--- src/rtl/rst_seq_gen.sv ---
// Multi-channel reset sequencer: releases P_NUM_CH active-high resets in order after a hold
// period, with soft-reset re-sequencing and done/busy status. All outputs registered.
module rst_seq_gen #(
    parameter int P_NUM_CH              = 4,
    parameter int P_NUM_CLK_RST_RELEASE = 100,
    parameter int P_CH_GAP              = 16,
    parameter int P_SRST_MIN            = 8
) (
    input  logic                clk_i,
    input  logic                rsth_i,
    input  logic                en_i,
    input  logic                srst_req_i,
    output logic [P_NUM_CH-1:0] rsth_o,
    output logic                done_o,
    output logic                busy_o
);

    localparam int MAX_A = (P_NUM_CLK_RST_RELEASE > P_CH_GAP) ? P_NUM_CLK_RST_RELEASE : P_CH_GAP;
    localparam int MAX_V = (MAX_A > P_SRST_MIN) ? MAX_A : P_SRST_MIN;
    localparam int CW    = $clog2(MAX_V + 1);
    localparam int IW    = $clog2(P_NUM_CH + 1);

    localparam logic [CW-1:0] HOLD_LAST = CW'(P_NUM_CLK_RST_RELEASE - 1);
    localparam logic [CW-1:0] GAP_LAST  = CW'((P_CH_GAP > 0) ? P_CH_GAP - 1 : 0);
    localparam logic [CW-1:0] SRST_LAST = CW'(P_SRST_MIN - 1);
    localparam logic [IW-1:0] LAST_CH   = IW'(P_NUM_CH - 1);

    // With no gap (or a single channel) the first release is also the last one.
    localparam bit                  ALL_AT_ONCE = (P_CH_GAP == 0) || (P_NUM_CH == 1);
    localparam logic [P_NUM_CH-1:0] FIRST_RST   = ALL_AT_ONCE ? '0 : ~P_NUM_CH'(1);

    typedef enum logic [2:0] {S_OFF, S_HOLD, S_SEQ, S_RUN, S_SRST} state_t;

    state_t              state, state_n;
    logic [CW-1:0]       cnt, cnt_n;
    logic [IW-1:0]       ch_idx, ch_n;
    logic [P_NUM_CH-1:0] rst_nxt;
    logic                done_n, busy_n;

    always_ff @(posedge clk_i) begin
        if (rsth_i) begin
            state  <= S_OFF;
            cnt    <= '0;
            ch_idx <= '0;
            rsth_o <= '1;
            done_o <= 1'b0;
            busy_o <= 1'b0;
        end else begin
            state  <= state_n;
            cnt    <= cnt_n;
            ch_idx <= ch_n;
            rsth_o <= rst_nxt;
            done_o <= done_n;
            busy_o <= busy_n;
        end
    end

    always_comb begin
        state_n = state;
        cnt_n   = cnt;
        ch_n    = ch_idx;
        rst_nxt = rsth_o;
        unique case (state)
            S_OFF: begin
                if (en_i) begin
                    state_n = S_HOLD;
                    cnt_n   = '0;
                end
            end
            S_HOLD: begin
                if (cnt == HOLD_LAST) begin
                    state_n = ALL_AT_ONCE ? S_RUN : S_SEQ;
                    rst_nxt = FIRST_RST;
                    cnt_n   = '0;
                    ch_n    = IW'(1);
                end else begin
                    cnt_n = cnt + CW'(1);
                end
            end
            S_SEQ: begin
                if (srst_req_i) begin
                    state_n = S_SRST;
                    rst_nxt = '1;
                    cnt_n   = '0;
                    ch_n    = '0;
                end else if (cnt == GAP_LAST) begin
                    for (int k = 0; k < P_NUM_CH; k++)
                        if (IW'(k) == ch_idx) rst_nxt[k] = 1'b0;
                    cnt_n = '0;
                    ch_n  = ch_idx + IW'(1);
                    if (ch_idx == LAST_CH) state_n = S_RUN;
                end else begin
                    cnt_n = cnt + CW'(1);
                end
            end
            S_RUN: begin
                if (srst_req_i) begin
                    state_n = S_SRST;
                    rst_nxt = '1;
                    cnt_n   = '0;
                    ch_n    = '0;
                end
            end
            S_SRST: begin
                // A repeated request restarts the minimum assertion window.
                if (srst_req_i) begin
                    cnt_n = '0;
                end else if (cnt == SRST_LAST) begin
                    state_n = ALL_AT_ONCE ? S_RUN : S_SEQ;
                    rst_nxt = FIRST_RST;
                    cnt_n   = '0;
                    ch_n    = IW'(1);
                end else begin
                    cnt_n = cnt + CW'(1);
                end
            end
            default: begin
                state_n = S_OFF;
                rst_nxt = '1;
                cnt_n   = '0;
                ch_n    = '0;
            end
        endcase

        if (!en_i) begin
            state_n = S_OFF;
            rst_nxt = '1;
            cnt_n   = '0;
            ch_n    = '0;
        end

        done_n = (state_n == S_RUN);
        busy_n = (state_n == S_HOLD) || (state_n == S_SEQ) || (state_n == S_SRST);
    end

endmodule

--- config.mk ---
export PLATFORM = ihp-sg13g2
export DESIGN_NAME = rst_seq_gen
export DESIGN_NICKNAME = d
export VERILOG_FILES = /design/src/rtl/rst_seq_gen.sv
export SDC_FILE = /design/constraint.sdc
export NUM_CORES = 1
export LEC_CHECK = 0
export BUFFER_PORTS_ARGS = -buffer_cell sg13g2_buf_4
export CAP_MARGIN = 10
export CORE_MARGIN = 20
export CORE_UTILIZATION = 45
export CTS_BUF_LIST = sg13g2_buf_4 sg13g2_buf_8
export DETAILED_ROUTE_END_ITERATION = 8
export MAX_ROUTING_LAYER = Metal4
export PLACE_DENSITY = 0.68
export SYNTH_ARGS = -nofsm -noshare
export SYNTH_HDL_FRONTEND = slang
export SYNTH_SLANG_ARGS = --single-unit
--- constraint.sdc ---
create_clock -name clk_i -period 1.85 [get_ports clk_i]
set_clock_uncertainty 0.05 [all_clocks]
set_input_delay 0.0925 -clock clk_i [delete_from_list [all_inputs] [get_ports clk_i]]
set_output_delay 0.0925 -clock clk_i [all_outputs]
set_load 0.01 [all_outputs]
==> results of run 1 <==
[cell type report]
type / instances / area (um^2) / area share
repair buffers: 15 / 174 / 0.0703
inverters: 4 / 21.8 / 0.00879
tie cells: 19 / 138 / 0.0557
clock inverters: 1 / 5.44 / 0.00220
clock buffers: 5 / 72.6 / 0.0293
flip-flops and latches: 19 / 931 / 0.376
multi-input cells: 111 / 1130 / 0.458
[kinds of logic after synthesis]
logic type | after synthesis
AO/OA/AOI/OAI | 36
other | 1
buffers and inverters | 10
multiplexers | 1
AND/OR/NAND/NOR | 70
flip-flops | 19
XOR/XNOR | 4
[how the worst max path moves through the flow]
stage                     cells after the start                      to  slack, ns                start
final                                         5  ch_idx[2]$_SDFFE_PP0P_       0.37  cnt[0]$_SDFFE_PP0P_
after global routing                          5  rsth_o[1]$_SDFFE_PP1P_       0.27  cnt[0]$_SDFFE_PP0P_
after CTS                                     5  rsth_o[1]$_SDFFE_PP1P_       0.38  cnt[0]$_SDFFE_PP0P_
after detailed placement                      5  rsth_o[1]$_SDFFE_PP1P_       0.40  cnt[0]$_SDFFE_PP0P_
after global placement                        5  ch_idx[2]$_SDFFE_PP0P_       0.46  cnt[0]$_SDFFE_PP0P_
after floorplan                               6  ch_idx[0]$_SDFFE_PP0P_       0.69  cnt[4]$_SDFFE_PP0P_
[power by group through the flow]
stage	logic (W)	clock network [W]	registers, W
finish	0.0000295	0.000197	0.000546
detailed placement	0.0000290	0	0.000553
global route	0.0000327	0.000220	0.000546
CTS	0.0000291	0.000204	0.000546
floorplan	0.0000185	0	0.000552
global placement	0.0000289	0	0.000553
[per-stage QoR]
stage	hold slack (ns)	setup slack [ns]	util
after detailed placement	0.245	0.403	0.540
final	0.123	0.368	0.558
after floorplan	0.183	0.692	-
after global routing	0.139	0.272	0.558
after CTS	0.115	0.377	0.558
after global placement	0.245	0.460	0.540
[routing by layer]
metal   up-vias  share of wire  track usage
Metal5        -              0            -
Metal4        0          0.021      0.00199
Metal3       17           0.45       0.0697
Metal2      446           0.53        0.109
Metal1      562              -            -
[sequential cells by signal, indices dropped and copies added (netlist names)]
| signal | count |
|---|---|
| cnt | 7 |
| busy_o | 1 |
| ch_idx | 3 |
| state | 3 |
| done_o | 1 |
| rsth_o | 4 |
[synth_stat cells (3+ instances only)]
cell type,count
sg13g2_a21o_1,4
sg13g2_o21ai_1,14
sg13g2_a21oi_1,15
sg13g2_dfrbpq_1,19
sg13g2_nor2_1,11
sg13g2_nor4_1,3
sg13g2_inv_1,4
sg13g2_nand2_1,7
sg13g2_buf_4,3
sg13g2_and2_1,4
sg13g2_nand2b_1,13
sg13g2_nor4_2,4
sg13g2_nor3_1,8
sg13g2_nor2b_1,6
sg13g2_and3_1,3
[worst max-delay path: cells and delay by family, from the launching register on]
family / cells / cell delay [ns]
flops: 1 / 0.24
compound gates: 1 / 0.05
simple gates: 3 / 0.84
mux: 1 / 0.16
==> metrics.yaml, run 1 <==
floorplan:
  rows: 17
  die_h_um: 109
  design.core.area_um2: 4440
  ios: 10
  die-area_um2: 11900
  die_width_um: 109
  taps: 0
  start_util: 0.487
routing:
  wl_um: 3680
  wl_metal4_um: 76
  metal2_length_um: 1950
  drt_pass1_iterations: 4
  metal3_length_um: 1650
  detail-route-antenna-nets: 0
  route.vias.total: 1025
  vias_per_cell: 5.89
  avgRoutedWirePerCell_um: 21.1
  detailedRoute.firstIterationViolations: 107
  detail_route.drc_violations: 0
cells_and_area:
  fillerInstances: 247
  finish.instance_area_um2: 2480
  final_net_count: 179
  antenna_cells: 0
  layout-area-overhead-vs-synth_pct: 14.6
  stdcell_count: 174
  final_cell_mix: "sg13g2_dfrbpq_1 (19), sg13g2_tiehi (19), sg13g2_a21oi_1 (15)"
  drive_gt1_frac: 0.121
run:
  max_cap_violations: 0
placement:
  place_inst: 168
  numPortBuffers: 9
  dp_hpwl_um: 2830
  postPlaceCellArea_um2: 2400
  finalWeightedCongestion: 0.591
yosys:
  ys.warnings.count: 1
  post_synth_and_or_nand_nor_area_fraction: 0.326
  share_of_synthesized_area_occupied_by_flip_flops_and_latches: 0.431
  synth.top_cell.area_share: 0.431
  post_synth_main_area_contributors: "sg13g2_dfrbpq_1 (43%), sg13g2_a21oi_1 (6.3%), sg13g2_o21ai_1 (5.9%)"
  yosys_register_bits: 19
  syn-cell-area_um2: 2160
  post_synth_mux_area_share: 0.00840
  fraction_of_the_mapped_netlist_area_in_compound_gates: 0.164
  synth_top_flop_cell: "sg13g2_dfrbpq_1"
  post_synth_num_cell_types: 31
  synth_xor_area_frac: 0.0269
  dominant_combinational_cell_family_by_area_after_synthesis: "simple AND/OR/NAND/NOR gates"
  syn_area_per_cell_um2: 15.3
  postSynthCellCount: 141
  synth_area_leader_cell: "sg13g2_dfrbpq_1"
sta:
  finalCriticalPeriod_ns: 1.48
  tightest_slew_ns: 0.461
  final_min_period_over_clock_period: 0.801
  max_slew_margin: 0.816
  final_layout_setup_total_negative_slack_ns: 0
  timing_hold_violations_final: 0
  setup_violations: 0
  slew_viol_final: 0
  grt_setup_unrepaired: "no"
  maxClockFrequency_mhz: 675
  number_of_max_fanout_violations_in_the_final_report: 0
global_route:
  grt_max_degree: 9
  wire_length_of_the_first_global_routing_pass_um: 5850
  grt_pass1_vias: 992
  overflow: 0
  groute.usage.overall: 0.0613
  grt_antenna_before_repair: 0
worst_setup_path:
  timing.critical_path.cells: "nand3b_1 -> nor4_2 -> nand3_1 -> mux2_1 -> a21oi_2"
  critPathMaxStageDelay_ns: 0.38
  worst_r2r_path_depth: 5
  critical_path_arrival_ns: 1.49
  critical_path_class: "reg -> reg"
  crit_required_ns: 1.86
  worst_r2r_endpoint: "ch_idx[2]$_SDFFE_PP0P_"
  timing.rr.start: "cnt[0]$_SDFFE_PP0P_"
  cp-start-kind: "flop"
  setup_slack_on_the_worst_flop_to_flop_path_ns: 0.37
  crit_slowest_cell: "sg13g2_nor4_2"
  critical_path.endpoint_type: "flop"
  path_max_fanout: 7
clocking:
  insertion_delay_ns: 0.19
  tritoncts: "built"
  cts.repair_timing.setup_buffer_count: 0
  cts_buffers: 5
  clock_tree.root_cell: "sg13g2_buf_4"
  register_clock_pin_slew_on_the_reported_worst_setup_and_hold_paths_ns: 0.04
  cts_htree_levels: 2
  number_of_clock_sinks: 19
  cts_resized: 0
  clock_tree.buffer_depth: 2
  cts.hold.buffers_added: 0
worst_hold_path:
  hold_path_end: "state[2]$_SDFF_PP0_"
  hold_path.startpoint: "srst_req_i"
  class_of_the_most_critical_hold_timing_path: "in -> reg"
  holdPathStages: 3
pwr:
  vdd_drop_max_v: 0.00154
  p_switching_w: 0.000115
  pwr-share-seq: 0.707
  share_clk_of_total_power: 0.255
  sw_frac_of_total: 0.149
  design_power_total_w: 0.000773
  cellLeakagePower_nw: 133
  power.share.combinational: 0.038
  internal_power_w: 0.000658
  power_per_cell_area_nw_per_um2: 312
status:
  status: "complete, no violations"
Note: power is estimated with default switching activity, not from simulation.
==> run 2, diff against run 1 <==
- ABC_AREA: default -> 1
- clock period: 1.85 -> 1.5 ns (I/O delays scaled with it)
==> run 2 against run 1 <==
Against the previous run: first-iteration DRC count down 27%; via count down 4.7%; clock power up 20%; register-to-register slack worse by 0.21 ns; global-route usage down 0.20 points; non-clock buffer count down 4; fmax up 10%; total power up 25%; hold slack worse by 0.045 ns; combinational power up 76%; cell count up 8.6%; largest power group unchanged; highest routed layer unchanged.
==> metrics.yaml, run 2 <==
routing:
  detail-route-antenna-nets: 0
  detailedRoute.firstIterationViolations: 78
  detail_route.drc_violations: 0
  drt_pass1_iterations: 4
  avgRoutedWirePerCell_um: 17.1
  vias_per_cell: 5.17
  route.vias.total: 977
  wl_um: 3230
sta:
  max_slew_margin: 0.854
  grt_setup_unrepaired: "no"
  timing_hold_violations_final: 0
  maxClockFrequency_mhz: 744
  slew_viol_final: 0
  tightest_slew_ns: 0.367
  final_layout_setup_total_negative_slack_ns: 0
  number_of_max_fanout_violations_in_the_final_report: 0
  final_min_period_over_clock_period: 0.896
  layout_setup_ws_ns: 0.155
  finalCriticalPeriod_ns: 1.34
  setup_violations: 0
clocking:
  cts.hold.buffers_added: 0
  tritoncts: "built"
  register_clock_pin_slew_on_the_reported_worst_setup_and_hold_paths_ns: 0.04
  cts_buffers: 5
  clock_tree.root_cell: "sg13g2_buf_4"
  cts_htree_levels: 2
  cts_resized: 0
  insertion_delay_ns: 0.18
  number_of_clock_sinks: 19
  cts.repair_timing.setup_buffer_count: 0
  clock_tree.buffer_depth: 2
pwr:
  sw_frac_of_total: 0.152
  pwr-share-seq: 0.703
  share_clk_of_total_power: 0.244
  p_switching_w: 0.000147
  power_per_cell_area_nw_per_um2: 398
  vdd_drop_max_v: 0.00446
  design_power_total_w: 0.000969
  power.share.combinational: 0.054
  internal_power_w: 0.000822
  cellLeakagePower_nw: 127
cells_and_area:
  multi_input_area_um2: 963
  antenna_cells: 0
  drive_gt1_frac: 0.217
  final_net_count: 194
  layout_commonest_cell: "sg13g2_nand2_1"
  stdcell_count: 189
  sequential_cell_area_um2: 931
  final_cell_mix: "sg13g2_nand2_1 (27), sg13g2_inv_1 (23), sg13g2_dfrbpq_1 (19), sg13g2_tiehi (19), sg13g2_nor2_1 (17)"
  fillerInstances: 272
  largest_register_ffs: 7
  largest-register: "cnt"
  top_flop_regs: "cnt (7), rsth_o (4)"
  layout-area-overhead-vs-synth_pct: 15.3
yosys:
  syn-cell-area_um2: 2110
  synth_top_flop_cell: "sg13g2_dfrbpq_1"
  ys.warnings.count: 1
  share_of_synthesized_area_occupied_by_flip_flops_and_latches: 0.441
  post_synth_main_area_contributors: "sg13g2_dfrbpq_1 (44%), sg13g2_nand2_1 (9.3%), sg13g2_nand3_1 (6.0%)"
  yosys_register_bits: 19
  synth_commonest_cells: "sg13g2_nand2_1 (27), sg13g2_inv_1 (22), sg13g2_dfrbpq_1 (19)"
  yosys.cell_count.top_type: "sg13g2_nand2_1"
  syn_area_per_cell_um2: 13.5
  synth_area_leader_cell: "sg13g2_dfrbpq_1"
  post_synth_num_cell_types: 25
  synth.top_cell.area_share: 0.441
  postSynthCellCount: 156
worst_setup_path:
  path_max_fanout: 7
  critPathMaxStageDelay_ns: 0.36
  critical-path-top-delay-family: "simple AND/OR/NAND/NOR gates"
  worst_r2r_path_depth: 6
  timing.critical_path.to: "rsth_o[0]$_SDFFE_PP1P_"
  path_depth: 6
  timing.rr.start: "cnt[4]$_SDFFE_PP0P_"
  critPathLaunch: "cnt[4]$_SDFFE_PP0P_"
  crit_slowest_cell: "sg13g2_nand3_1"
  critical_path_class: "reg -> reg"
  critical_path_arrival_ns: 1.36
  cp-start-kind: "flop"
  timing.critical_path.cells: "inv_2 -> nand3_1 -> o21ai_1 -> nand3_1 -> o21ai_1 -> nand2_1"
  setup_slack_on_the_worst_flop_to_flop_path_ns: 0.16
  worst_r2r_endpoint: "rsth_o[0]$_SDFFE_PP1P_"
  crit_required_ns: 1.51
  worst-path-buf-inv: 1
  critical_path.endpoint_type: "flop"
worst_hold_path:
  holdPathStages: 4
  class_of_the_most_critical_hold_timing_path: "in -> reg"
floorplan:
  die_h_um: 108
  design.core.area_um2: 4380
  taps: 0
  rows: 17
  die-area_um2: 11800
  ios: 10
  die_width_um: 108
  start_util: 0.482
global_route:
  grt_max_degree: 9
  grt_pass1_vias: 1029
  grt_antenna_before_repair: 0
  wire_length_of_the_first_global_routing_pass_um: 5650
  overflow: 0
  groute.usage.overall: 0.0592
placement:
  finalWeightedCongestion: 0.606
  numPortBuffers: 9
  setup_ws_pre_cts_ns: 0.172
  dp_hpwl_um: 2640
  place_inst: 183
run:
  max_cap_violations: 0
status:
  status: "complete, no violations"
## run 2: cell count changes in the layout (fill, tap and decap cells not counted), moves of 5 or more
cell             before  now
sg13g2_a21oi_1       15    5
sg13g2_inv_1          5   23
sg13g2_inv_2          0    5
sg13g2_nand2_1        7   27
sg13g2_nand2_2        0    8
sg13g2_nand2b_1      13    0
sg13g2_nand3_1        2   14
sg13g2_nor2_1        11   17
sg13g2_nor2_2         0    6
sg13g2_o21ai_1       14    6
## run 2: cells by family (layout without fill, tap and decap cells)
family / count (synthesis) / count (layout) / synth area share
flip-flops: 19 / 19 / 0.441
XOR/XNOR: 3 / 3 / 0.0206
other: 1 / 19 / 0.00344
buffers and inverters: 31 / 46 / 0.0989
AND/OR/NAND/NOR: 88 / 88 / 0.368
AO/OA/AOI/OAI: 14 / 14 / 0.0679
## run 2: power by group through the flow
stage / logic, W / clock network (W) / registers (W)
2_1_floorplan: 0.0000386 / 0 / 0.000689
3_3_place_gp: 0.0000510 / 0 / 0.000688
3_5_place_dp: 0.0000514 / 0 / 0.000689
4_1_cts: 0.0000516 / 0.000245 / 0.000681
5_1_grt: 0.0000586 / 0.000265 / 0.000681
6_report: 0.0000519 / 0.000236 / 0.000681
## run 2: per-stage QoR
| step | cell area (um^2) | hold WS (ns) | util |
|---|---|---|---|
| after CTS | 2430 | 0.0722 | 0.556 |
| final | 2430 | 0.0777 | 0.556 |
| after global routing | 2430 | 0.0775 | 0.556 |
| after floorplan | 2240 | 0.192 | - |
| after global placement | 2360 | 0.235 | 0.538 |
| after detailed placement | 2360 | 0.241 | 0.538 |
## run 2: per-layer routing
layer,vias up,track usage,routed length (um)
Metal5,-,-,0
Metal4,0,0,56
Metal3,14,0.0675,1450
Metal2,410,0.107,1720
Metal1,553,-,-
## run 2: tightest hold or removal path, cell delays in order
cell and delay [ns]:
sg13g2_buf_4 0.06, sg13g2_nor2b_1 0.07, sg13g2_nand2_2 0.05, sg13g2_a21oi_2 0.03
## run 2: worst min path at each step
| stage | startpoint | end |
|---|---|---|
| floorplan | busy_o$_SDFF_PP0_ | busy_o |
| global placement | rsth_o[0]$_SDFFE_PP1P_ | rsth_o[0]$_SDFFE_PP1P_ |
| detailed placement | rsth_o[0]$_SDFFE_PP1P_ | rsth_o[0]$_SDFFE_PP1P_ |
| CTS | rsth_i | ch_idx[0]$_SDFFE_PP0P_ |
| global route | rsth_i | ch_idx[0]$_SDFFE_PP0P_ |
| finish | rsth_i | ch_idx[0]$_SDFFE_PP0P_ |
## run 2: area by class of cell
class	count	share of cell area
Inverter	29	0.0731
Multi-Input combinational cell	105	0.396
Tie cell	19	0.0567
Sequential cell	19	0.383
Timing Repair Buffer	11	0.0597
Clock buffer	5	0.0298
Clock inverter	1	0.00224
